<file path="src/rtl/uart_rx_pkg.sv">
// uart_rx_pkg: baud-period constants shared with uart_tx, receiver FSM states
// and the half-bit helper used to centre sampling inside each bit.
package uart_rx_pkg;

  // Bit period minus one, in clk cycles, for a 100 MHz system clock.
  localparam logic [15:0] B9600   = 16'd10415;
  localparam logic [15:0] B19200  = 16'd5207;
  localparam logic [15:0] B57600  = 16'd1735;
  localparam logic [15:0] B115200 = 16'd867;

  typedef enum logic [2:0] {
    ST_IDLE,
    ST_START,
    ST_DATA,
    ST_STOP,
    ST_BREAK
  } rx_state_e;

  // Half of a full bit period (BAUDRATE+1 clocks), rounded down.
  function automatic logic [15:0] half_period(input logic [15:0] baudrate);
    logic [16:0] full;
    full = {1'b0, baudrate} + 17'd1;
    return full[16:1];
  endfunction

endpackage

</file>
<file path="src/rtl/uart_rx_sync.sv">
// uart_rx_sync: two-flop synchroniser for the asynchronous rx pin.
// Both stages reset to 1 so a reset never looks like a start bit.
module uart_rx_sync
  import uart_rx_pkg::*;
(
  input  logic clk,
  input  logic rstn,
  input  logic rx,
  output logic rx_s
);

  logic meta_q, meta_d;
  logic sync_q, sync_d;

  // Shift the pin through the two synchroniser stages.
  always_comb begin
    meta_d = rx;
    sync_d = meta_q;
  end

  // Synchroniser registers, idle-high after reset.
  always_ff @(posedge clk) begin
    if (!rstn) begin
      meta_q <= 1'b1;
      sync_q <= 1'b1;
    end else begin
      meta_q <= meta_d;
      sync_q <= sync_d;
    end
  end

  assign rx_s = sync_q;

endmodule

</file>
<file path="src/rtl/uart_rx.sv">
// uart_rx: 8N1 receiver. Validates the start bit at half a bit period,
// samples 8 data bits LSB-first at mid-bit, checks the stop bit and hands
// the byte to the consumer through a valid/ack handshake.
module uart_rx
  import uart_rx_pkg::*;
#(
  parameter logic [15:0] BAUDRATE = B9600
)
(
  input  logic       clk,
  input  logic       rstn,
  input  logic       rx,
  input  logic       ack,
  output logic [7:0] data,
  output logic       valid,
  output logic       frame_err,
  output logic       overrun,
  output logic       busy
);

  localparam logic [15:0] HALF_LOAD = half_period(BAUDRATE) - 16'd1;

  logic        rx_s;
  rx_state_e   state_q, state_d;
  logic [15:0] cnt_q, cnt_d;
  logic [2:0]  bit_idx_q, bit_idx_d;
  logic [7:0]  shreg_q, shreg_d;
  logic [7:0]  data_q, data_d;
  logic        valid_q, valid_d;
  logic        frame_err_q, frame_err_d;
  logic        overrun_q, overrun_d;
  logic        deliver;

  uart_rx_sync u_sync (
    .clk  (clk),
    .rstn (rstn),
    .rx   (rx),
    .rx_s (rx_s)
  );

  // Next-state logic: bit timing, shifting, stop check and the consumer handshake.
  always_comb begin
    state_d     = state_q;
    cnt_d       = cnt_q;
    bit_idx_d   = bit_idx_q;
    shreg_d     = shreg_q;
    data_d      = data_q;
    valid_d     = valid_q;
    overrun_d   = overrun_q;
    frame_err_d = 1'b0;
    deliver     = 1'b0;

    if (ack && valid_q) begin
      valid_d   = 1'b0;
      overrun_d = 1'b0;
    end

    case (state_q)
      ST_IDLE: begin
        if (!rx_s) begin
          state_d = ST_START;
          cnt_d   = HALF_LOAD;
        end
      end
      ST_START: begin
        if (cnt_q == 16'd0) begin
          if (!rx_s) begin
            state_d   = ST_DATA;
            bit_idx_d = 3'd0;
            cnt_d     = BAUDRATE;
          end else begin
            state_d = ST_IDLE;
          end
        end else begin
          cnt_d = cnt_q - 16'd1;
        end
      end
      ST_DATA: begin
        if (cnt_q == 16'd0) begin
          shreg_d = {rx_s, shreg_q[7:1]};
          cnt_d   = BAUDRATE;
          if (bit_idx_q == 3'd7) begin
            state_d = ST_STOP;
          end else begin
            bit_idx_d = bit_idx_q + 3'd1;
          end
        end else begin
          cnt_d = cnt_q - 16'd1;
        end
      end
      ST_STOP: begin
        if (cnt_q == 16'd0) begin
          if (rx_s) begin
            deliver = 1'b1;
            state_d = ST_IDLE;
          end else begin
            frame_err_d = 1'b1;
            state_d     = ST_BREAK;
          end
        end else begin
          cnt_d = cnt_q - 16'd1;
        end
      end
      ST_BREAK: begin
        if (rx_s) begin
          state_d = ST_IDLE;
        end
      end
      default: begin
        state_d = ST_IDLE;
      end
    endcase

    if (deliver) begin
      if (!valid_q || ack) begin
        data_d  = shreg_q;
        valid_d = 1'b1;
      end else begin
        overrun_d = 1'b1;
      end
    end
  end

  // State and datapath registers; reset clears any partial frame.
  always_ff @(posedge clk) begin
    if (!rstn) begin
      state_q     <= ST_IDLE;
      cnt_q       <= 16'd0;
      bit_idx_q   <= 3'd0;
      shreg_q     <= 8'd0;
      data_q      <= 8'd0;
      valid_q     <= 1'b0;
      frame_err_q <= 1'b0;
      overrun_q   <= 1'b0;
    end else begin
      state_q     <= state_d;
      cnt_q       <= cnt_d;
      bit_idx_q   <= bit_idx_d;
      shreg_q     <= shreg_d;
      data_q      <= data_d;
      valid_q     <= valid_d;
      frame_err_q <= frame_err_d;
      overrun_q   <= overrun_d;
    end
  end

  assign data      = data_q;
  assign valid     = valid_q;
  assign frame_err = frame_err_q;
  assign overrun   = overrun_q;
  assign busy      = (state_q != ST_IDLE);

endmodule

</file>
<file path="config.mk">
export PLATFORM = ihp-sg13g2
export DESIGN_NAME = uart_rx
export DESIGN_NICKNAME = d
export VERILOG_FILES = /design/src/rtl/uart_rx_pkg.sv /design/src/rtl/uart_rx_sync.sv /design/src/rtl/uart_rx.sv
export SDC_FILE = /design/constraint.sdc
export NUM_CORES = 1
export LEC_CHECK = 0
export CORE_MARGIN = 18
export CORE_UTILIZATION = 57
export DETAILED_ROUTE_END_ITERATION = 16
export DONT_BUFFER_PORTS = 1
export HOLD_SLACK_MARGIN = 0.12
export PLACE_DENSITY_LB_ADDON = 0.05
export SKIP_LAST_GASP = 1
export SYNTH_ARGS = -nofsm -noshare
export SYNTH_HDL_FRONTEND = slang
export SYNTH_SLANG_ARGS = --single-unit
</file>
<file path="constraint.sdc">
create_clock -name clk -period 1.79 [get_ports clk]
set_input_delay 0.0895 -clock clk [delete_from_list [all_inputs] [get_ports clk]]
set_output_delay 0.0895 -clock clk [all_outputs]
set_load 0.005 [all_outputs]
</file>
======== After elaboration in Yosys (flattened, before gate mapping) ========
Cells that the tools add are included.
storage, ports and cells
  logic and storage cells ................. 71
  output and inout port bits .............. 12
  register bits after elaboration ......... 43
cells by class
  add/subtract/negate cells ............... 2
  equality and inequality tests ........... 15
  reductions and logical operators ........ 14
  muxes and demuxes ....................... 30
operator list
  kind                     count
  $mux W16                 5
  $pmux W16 S4             1
  $mux W3                  11
  $logic_not A16 Y1        1
  $ne A2 B2 Y1 const B     8
  $sub A16 B1 Y16 const B  1
  $pmux W3 S5              1
  $mux W1                  10
  $eq A3 B2 Y1 const B     2
  $eq A3 B3 Y1 const B     2
  $pmux W3 S2              1
  $reduce_and A6 Y1        1
  $reduce_and A5 Y1        1
  $reduce_and A2 Y1        2
  $reduce_and A4 Y1        1
  $reduce_bool A4 Y1       1
  $add A3 B1 Y3 const B    1
  $eq A3 B1 Y1 const B     1
  $logic_not A3 Y1         1
  $ne A3 B3 Y1 const B     1
  $reduce_and A3 Y1        1
  $reduce_bool A3 Y1       1
  $mux W2                  1
  $ne A2 B1 Y1 const B     1
  other kinds (4)          4

======== Longest topological paths before layout ========
Gate-level depths: netlist of the first run.
  depth after elaboration ................. 4
  depth in mapped cells ................... 7

======== By module ========
A second synthesis of the first run with hierarchy kept.
unflattened totals
  cells, all modules ...................... 251
  area, all modules ....................... 4142.2 sq um
modules (own cells, without submodules)
  module        times used  area each (sq um)  cells each  seq. area each (sq um)
  uart_rx       1           4018.9             246         2008.5
  uart_rx_sync  1           123.4              5           98.0

======== Worst setup path after synthesis of the first run ========
No wires, ideal clock.
  path type ............................... register to register
  from .................................... register cnt_q[0]
  to ...................................... register data_q[2] (netlist: data[2])
  setup time .............................. 0.117 ns
  slack ................................... 0.557 ns
  data arrival time ....................... 1.116 ns
  stages on the path, launching flop included .. 8
  clock period less this slack ............ 1.233 ns
  cells stage by stage .................... dfrbpq_1 > nor4_2 > and4_1 > buf_8 > nand4_1 > buf_4 > mux2_1 > and2_1
on the way
  word-level cells in the longest chain between the ends .. 4
ends and longest elaborated chain
  element                             line            text
  start: declaration                  uart_rx.sv:25   logic [15:0] cnt_q, cnt_d;
  start signal: assignment            uart_rx.sv:137  cnt_q <= cnt_d;
  $logic_not A16 Y1                   uart_rx.sv:92   if (cnt_q == 16'd0) begin
  $mux W1                             uart_rx.sv:92
  $mux W1                             uart_rx.sv:58   case (state_q)
  $reduce_and A2 Y1 (no source line)  --
  end signal: assignment              uart_rx.sv:140  data_q <= data_d;
  end: declaration                    uart_rx.sv:28   logic [7:0] data_q, data_d;
Every way passes these cells.
A chain may end at the register's enable or synchronous reset.

======== Worst setup path after layout of the first run ========
  from .................................... register cnt_q[0]
  to ...................................... register data_q[7] (netlist: data[7])
The elaborated chain is that of the path after synthesis.

==> results of run 1 <==
-- registers in the layout (all words and copies together) (netlist names) --
signal         count
state_q            3
cnt_q             16
valid              1
frame_err          1
shreg_q            8
u_sync.rx_s        1
bit_idx_q          3
data               8
u_sync.meta_q      1
overrun            1
-- critical path, stage by stage (launching register included) --
cell	delay [ns]
dfrbpq_1	0.23
nor4_2	0.22
and4_1	0.31
nand4_1	0.13
buf_1	0.21
mux2_1	0.19
and2_1	0.09
-- layer usage --
layer | part of all wire | GRT usage | up-vias
Metal1 | - | - | 976
Metal5 | 0.00077 | 0 | -
Metal2 | 0.51 | 0.160 | 805
Metal3 | 0.47 | 0.110 | 29
Metal4 | 0.019 | 0 | 2
-- power breakdown --
part / switching (mW) / internal, mW
Clock: 0.223 / 0.193
Combinational: 0.145 / 0.0742
Sequential: 0.0211 / 1.33
-- per-stage QoR --
step | util | power (mW) | hold WS [ns]
6_report | 0.657 | 1.99 | 0.275
5_1_grt | 0.657 | 2.06 | 0.292
4_1_cts | 0.651 | 1.99 | 0.275
3_5_place_dp | 0.622 | 1.57 | 0.180
3_3_place_gp | 0.622 | 1.57 | 0.183
2_1_floorplan | - | 1.55 | 0.176
-- cell families after synthesis --
| logic type | Yosys count | synth area share |
|---|---|---|
| other cells | 1 | 0.00174 |
| mux | 16 | 0.0697 |
| flops | 43 | 0.506 |
| buf+inv | 22 | 0.0471 |
| simple gates | 110 | 0.250 |
| compound gates | 53 | 0.126 |
-- cell type report --
cell class,instances,area [sq um],area share
Clock buffer,9,131,0.0281
Clock inverter,5,27.2,0.00586
Inverter,8,43.5,0.00938
Multi-Input combinational cell,179,1850,0.399
Sequential cell,43,2110,0.454
Tie cell,43,312,0.0672
Timing Repair Buffer,20,172,0.0371
-- cell usage in the layout (no fill, tap or decap), drive strengths merged, types with 16 or more instances in the layout --
master,instances
o21ai,24
and2,23
a21oi,20
tiehi,43
nor2,17
dfrbpq,43
buf,26
mux2,16
-- worst min path at each step --
stage | cells after the start | slack [ns] | to | from
after floorplan | 1 | 0.18 | overrun | ack
after global placement | 1 | 0.18 | overrun | ack
after detailed placement | 1 | 0.18 | overrun | ack
after CTS | 1 | 0.28 | u_sync.rx_s | u_sync.meta_q
after global routing | 1 | 0.29 | u_sync.rx_s | u_sync.meta_q
final | 1 | 0.28 | u_sync.rx_s | u_sync.meta_q
==> impl_metrics.tcl, run 1 <==
set metrics [dict create \
    gp_congestion 0.452 \
    wl_metal4_um 124 \
    hold_viol 0 \
    cts_hold_buf 3 \
    first_global_vias 1865 \
    endpoint "data[7]" \
    reg2reg_to "data[7]" \
    grtUsageTotal 0.0660 \
    cellLeakagePower_nw 167 \
    timing.final.crit_share 0.829 \
    outcome "complete, no violations" \
    vias 1812 \
    postSynthCellCount 245 \
    ant_nets 0 \
    reg2regPathDepth 6 \
    cp-start-kind "register" \
    drtIter0Drc 150 \
    hpwl_mm 4.50 \
    clock_latency_ns 0.24 \
    drcViolationCount 0 \
    cts_buffer_depth 2 \
    synth_common_cells "dfrbpq_1 (43), o21ai_1 (24), and2_1 (23)" \
    antenna_cells 0 \
    cts_setup_buffers 0 \
    cp-end-kind "register" \
    h-tree-depth 3 \
    crit_start "cnt_q[0]" \
    path_class "register to register" \
    finalWorstSetupSlack_ns 0.306 \
    dp_slack_ns 0.326 \
    ys_warn_count 1 \
    row_count 22 \
    r2r_slack_ns 0.31 \
    cp_data_required_time_ns 1.92 \
    yosys_register_bits 43 \
    nets 308 \
    syn_to_final_growth_pct 11.6 \
    hp-class "register to register" \
    synthDistinctLibCells 30 \
    clock_skew_ns 0.00797 \
    worst_pin_slew_ns 0.272 \
    dieHeight_um 121 \
    antenna_found_initial 0 \
    drtPass1Iterations 4 \
    ir_drop_uv 3540 \
    slew_violations 0 \
    stdcell_count 307 \
    drive_gt1_frac 0.0423 \
    syn_area_sq_mm 0.00416 \
    grt-ovfl-total 0 \
    core_area_sq_mm 0.00707 \
    viasPerCell 5.90 \
    cp_max_fo 8 \
    critPathArrivalTime_ns 1.61 \
    setup_viol_count_final 0 \
    clock_sinks 43 \
    cts_buffers 9 \
    yosysTopAreaCell "dfrbpq_1" \
    clock.fmax_ghz 0.674 \
    well_tap_count 0 \
    rr_startpoint "cnt_q[0]" \
    start_util 0.589 \
    synth_ff_type "dfrbpq_1" \
    synth_area_leaders "dfrbpq_1 (51%), mux2_1 (7.0%), o21ai_1 (5.2%)" \
    routed_wl_mm 6.46 \
    io_pins 16 \
    ctsResizeCount 0 \
    maxCapViolCount 0 \
    grt_pass1_wl_mm 10.7 \
    dieArea_sq_mm 0.0148 \
    clk_root_buffer_cell "buf_4" \
    die_width_um 121 \
    powerDensity_mw_per_mm2 428 \
    wl_metal2_mm 3.31 \
    synth_seq_area_share 0.506 \
    dp.cells 284 \
    synth_top_area_frac 0.506 \
    routedWlPerCell_um 21.0 \
    cts_tree "done" \
    tns_ns 0 \
    clk_pin_slew_ns 0.05 \
    fin_area_sq_mm 0.00464 \
    rsz0062_at_grt "false" \
    yosys.cell_count.top_type "dfrbpq_1" \
    portBuffers 0 \
    fillers 371 \
    finalCriticalPeriod_ns 1.48 \
    route.metal3.wl_mm 3.02 \
    grt_max_degree 34 \
    drv_fanout 0 \
    slew_headroom 0.891 \
    syn_area_per_cell_sq_um 17.0 \
    post_dp_cell_area_sq_mm 0.00439 \
]
Note: power is estimated with default switching activity, not from simulation.
==> run 2, diff against run 1 <==
==> constraint.sdc (replaced) <==
create_clock -name clk -period 1.4 [get_ports clk]
set_input_delay 0.07 -clock clk [delete_from_list [all_inputs] [get_ports clk]]
set_output_delay 0.07 -clock clk [all_outputs]
set_load 0.005 [all_outputs]
==> run 2 against run 1 <==
Cell count up 8.5%. Maximum frequency up 11%. Count of clock-buffer cells in the layout stayed put. Via count rose by 7.1%. Power is 30% higher. Flip-flop and latch count stayed put. Critical path type unchanged. Critical endpoint is now data[4].
==> impl_metrics.tcl, run 2 (same netlist as run 1, synthesis figures left out) <==
set metrics [dict create \
    outcome "complete, no violations" \
    well_tap_count 0 \
    start_util 0.589 \
    dieHeight_um 121 \
    grt_pass1_wl_mm 11.2 \
    cts_buffer_depth 2 \
    routed_wl_mm 6.88 \
    setup_viol_count_final 0 \
    endpoint "data[4]" \
    slew_headroom 0.898 \
    portBuffers 0 \
    largest_register_ffs 16 \
    gp_congestion 0.453 \
    cpPeakStageDelay_ns 0.28 \
    hold_viol 0 \
    antenna_cells 0 \
    ir_drop_uv 6490 \
    first_global_vias 1868 \
    crit_start "cnt_q[9]" \
    drv_fanout 0 \
    slew_violations 0 \
    dieArea_sq_mm 0.0148 \
    cts_tree "done" \
    viasPerCell 5.83 \
    antenna_found_initial 0 \
    drive_gt1_frac 0.0571 \
    die_width_um 121 \
    rr_startpoint "cnt_q[9]" \
    clock_skew_ns 0.00528 \
    h-tree-depth 3 \
    clock.fmax_ghz 0.751 \
    slowest_stage "and4_2" \
    vias 1940 \
    reg2reg_to "data[4]" \
    cp-start-kind "register" \
    ant_nets 0 \
    maxCapViolCount 0 \
    grt_max_degree 26 \
    timing.final.crit_share 0.951 \
    cellLeakagePower_nw 155 \
    reg2regPathDepth 6 \
    grtUsageTotal 0.0687 \
    drtPass1Iterations 4 \
    nets 334 \
    crit_chain "nor4_2 -> and4_2 -> nand4_1 -> buf_2 -> mux2_1 -> and2_1" \
    power.total_mw 2.58 \
    tns_ns 0 \
    clock_sinks 43 \
    finalCriticalPeriod_ns 1.33 \
    cp-end-kind "register" \
    drtIter0Drc 167 \
    cp_data_required_time_ns 1.51 \
    routedWlPerCell_um 20.7 \
    hpwl_mm 4.76 \
    r2r_slack_ns 0.07 \
    row_count 22 \
    critPathArrivalTime_ns 1.44 \
    cts_buffers 9 \
    path_class "register to register" \
    largest_register "cnt_q" \
    drcViolationCount 0 \
    powerDensity_mw_per_mm2 525 \
    clk_pin_slew_ns 0.04 \
    worst_pin_slew_ns 0.256 \
    hp-class "input pin to register" \
    io_pins 16 \
    clock_latency_ns 0.22 \
    final_cell_mix "dfrbpq_1 (43), tiehi (43), buf_1 (31), o21ai_1 (24), and2_1 (23)" \
    clk_root_buffer_cell "buf_4" \
    grt-ovfl-total 0 \
    cp_max_fo 8 \
    syn_to_final_growth_pct 17.9 \
    core_area_sq_mm 0.00707 \
]
[run 2: per-stage QoR]
step	std cells	area, sq um	utilization	setup slack (ns)	hold slack [ns]
2_1_floorplan	287	4470	-	0.167	0.156
3_3_place_gp	299	4510	0.638	0.00724	0.159
3_5_place_dp	299	4510	0.638	0.00794	0.163
4_1_cts	323	4830	0.683	0.000883	0.283
5_1_grt	333	4910	0.695	-0.00181	0.306
6_report	333	4910	0.695	0.0680	0.304
[run 2: power by group]
part	internal (mW)	switching, mW
logic	0.131	0.209
registers	1.70	0.0180
clock network	0.247	0.270
total	2.08	0.496
[run 2: area by class of cell]
cell class                 instances  area [sq um]
inverter                           8          43.5
clock buffer                       9           131
sequential                        43          2110
fill                             354          2160
tie                               43           312
clock inverter                     5          27.2
timing repair buffer              46           434
multi-input combinational        179          1850
[run 2: timing repair]
item	in CTS	in global routing
hold endpoints to repair	39	0
endpoints found under the setup margin	0	34
hold buffers	10	0
gates resized for setup	0	3
setup buffers	0	6
[run 2: worst min path at each step]
stage	startpoint	to	slack, ns	depth (start not counted)
floorplan	ack	overrun	0.16	1
global placement	ack	overrun	0.16	1
detailed placement	ack	overrun	0.16	1
CTS	rstn	u_sync.rx_s	0.28	2
global route	rstn	u_sync.rx_s	0.31	2
finish	rstn	u_sync.meta_q	0.30	2
[run 2: critical path: cells and delay by family (launching register included)]
| kind | cells | cell delay (ns) |
|---|---|---|
| buf+inv | 1 | 0.16 |
| flops | 1 | 0.21 |
| mux | 1 | 0.16 |
| simple gates | 4 | 0.69 |
[run 2: layer usage]
| layer | vias up | GRT usage | wire (um) |
|---|---|---|---|
| Metal1 | 1029 | - | - |
| Metal2 | 848 | 0.175 | 3570 |
| Metal3 | 63 | 0.107 | 3030 |
| Metal4 | 0 | 0 | 284 |
| Metal5 | - | 0 | 0 |
==> run 3, diff against run 2 <==
--- a/config.mk
+++ b/config.mk
@@ -7,10 +7,12 @@
 export LEC_CHECK = 0
 export CORE_MARGIN = 18
 export CORE_UTILIZATION = 57
+export CTS_CLUSTER_DIAMETER = 150
 export DETAILED_ROUTE_END_ITERATION = 16
 export DONT_BUFFER_PORTS = 1
 export HOLD_SLACK_MARGIN = 0.12
 export PLACE_DENSITY_LB_ADDON = 0.05
+export REMOVE_ABC_BUFFERS = 1
 export SKIP_LAST_GASP = 1
 export SYNTH_ARGS = -nofsm -noshare
 export SYNTH_HDL_FRONTEND = slang
==> run 3 against run 2 <==
Flip-flop and latch count unchanged. Cell count decreased by 1.8%. Combinational power decreased by 2%. Clock skew increased by 0.00084 ns. Register-to-register slack about the same. Largest cell class unchanged. Power increased by 0.20%. Critical endpoint is now data[5]. Die area unchanged.
==> impl_metrics.tcl, run 3 (same netlist as run 1, synthesis figures left out) <==
set metrics [dict create \
    syn_to_final_growth_pct 17.4 \
    slew_headroom 0.889 \
    final_common_cell "tiehi" \
    routedWlPerCell_um 21.7 \
    largest_register_ffs 16 \
    dp.cells 293 \
    clock_latency_ns 0.23 \
    finalCriticalPeriod_ns 1.32 \
    hold_viol 0 \
    cp_max_fo 8 \
    vias 1892 \
    wl_metal4_um 263 \
    setup_viol_count_final 0 \
    largest_register "cnt_q" \
    reg2reg_to "data[5]" \
    h-tree-depth 3 \
    critPathTopFamily "simple AND/OR/NAND/NOR gates" \
    clk_pin_slew_ns 0.04 \
    start_util 0.589 \
    portBuffers 0 \
    endpoint "data[5]" \
    hpwl_mm 4.96 \
    path_class "register to register" \
    wl_metal2_mm 3.95 \
    power.switching_mw 0.504 \
    grt-ovfl-total 0 \
    drv_fanout 0 \
    dieArea_sq_mm 0.0148 \
    drive_gt1_frac 0.0612 \
    antenna_found_initial 0 \
    power.total_mw 2.58 \
    die_width_um 121 \
    powerDensity_mw_per_mm2 528 \
    grtUsageTotal 0.0697 \
    first_global_vias 1822 \
    antenna_cells 0 \
    final_cell_mix "tiehi (43), dfrbpq_1 (42), buf_1 (25), o21ai_1 (24), and2_1 (23)" \
    dieHeight_um 121 \
    grt_max_degree 26 \
    well_tap_count 0 \
    drtIter0Drc 99 \
    core_area_sq_mm 0.00707 \
    outcome "complete, no violations" \
    rr_startpoint "cnt_q[2]" \
    critPathArrivalTime_ns 1.43 \
    p_comb_frac 0.129 \
    viasPerCell 5.79 \
    stdcell_count 327 \
    p_int_mw 2.08 \
    clk_root_buffer_cell "buf_4" \
    nets 328 \
    ant_nets 0 \
    cts_buffer_depth 2 \
    crit_buf_inv 1 \
    cts_buffers 9 \
    crit_chain "nor4_2 -> and4_2 -> nand4_1 -> buf_4 -> mux2_1 -> and2_1" \
    drtPass1Iterations 4 \
    cellLeakagePower_nw 161 \
    cp_data_required_time_ns 1.51 \
    p_sw_frac 0.195 \
    reg2regPathDepth 6 \
    pwr-share-clk 0.204 \
    dp_slack_ns 0.0244 \
    r2r_slack_ns 0.08 \
    seqPwrFrac 0.668 \
    grt_pass1_wl_mm 11.1 \
    worst_pin_slew_ns 0.278 \
    ir_drop_uv 5890 \
    routed_wl_mm 7.09 \
    row_count 22 \
    slew_violations 0 \
    clock_skew_ns 0.00612 \
    crit_start "cnt_q[2]" \
    cts_tree "done" \
    hp-class "input pin to register" \
    clock_sinks 43 \
    crit_cells 6 \
    clock.fmax_ghz 0.758 \
    drcViolationCount 0 \
    route.metal3.wl_mm 2.88 \
    gp_congestion 0.436 \
    cpPeakStageDelay_ns 0.27 \
    io_pins 16 \
    cp-start-kind "register" \
    holdWs_ns 0.289 \
    cp-end-kind "register" \
    slowest_stage "and4_2" \
    timing.final.crit_share 0.943 \
    finalWorstSetupSlack_ns 0.0804 \
    maxCapViolCount 0 \
]
run 3: cell count changes in the layout (fill, tap and decap cells not counted):
cell and change:
dfrbpq_1 -1, buf_8 +1, buf_4 +1, dfrbpq_2 +1, buf_1 -6, buf_2 -2
run 3: worst min path at each step:
| stage | start | end | slack, ns | depth (start not counted) |
|---|---|---|---|---|
| floorplan | rstn | u_sync.meta_q | 0.14 | 1 |
| global placement | ack | overrun | 0.16 | 1 |
| detailed placement | rstn | u_sync.rx_s | 0.16 | 1 |
| CTS | rstn | u_sync.rx_s | 0.28 | 2 |
| global route | rstn | u_sync.meta_q | 0.28 | 2 |
| finish | rstn | u_sync.rx_s | 0.29 | 2 |
run 3: power by group through the flow:
stage	Combinational [mW]	Sequential, mW	Clock [mW]
after CTS	0.303	1.72	0.538
after global routing	0.364	1.72	0.582
after floorplan	0.198	1.74	0
final	0.332	1.72	0.525
after global placement	0.277	1.74	0
after detailed placement	0.281	1.74	0
run 3: layout make-up:
cell class / count / area (sq um)
Multi-Input combinational cell: 179 / 1850
Clock buffer: 9 / 131
Clock inverter: 5 / 27.2
Tie cell: 43 / 312
Timing Repair Buffer: 40 / 410
Sequential cell: 43 / 2110
Inverter: 8 / 43.5
Fill cell: 337 / 2180
run 3: layer usage:
layer   up-vias  global-route usage  part of all wire
Metal5        -                   0                 0
Metal4        0                   0             0.037
Metal3       44              0.0988              0.41
Metal2      832               0.191              0.56
Metal1     1016                   -                 -
run 3: what timing repair did:
item,CTS,global route
hold endpoints to repair,40,0
setup buffers,0,5
pin swaps,0,4
resized for setup,1,5
setup endpoints to repair,1,27
hold buffers,10,0
run 3: per-stage QoR:
step           utilization  area [sq um]  setup TNS, ns
2_1_floorplan            -          4310         -0.824
3_5_place_dp         0.632          4470              0
3_3_place_gp         0.632          4470              0
4_1_cts              0.678          4790              0
6_report             0.692          4890              0
5_1_grt              0.692          4890        -0.0487
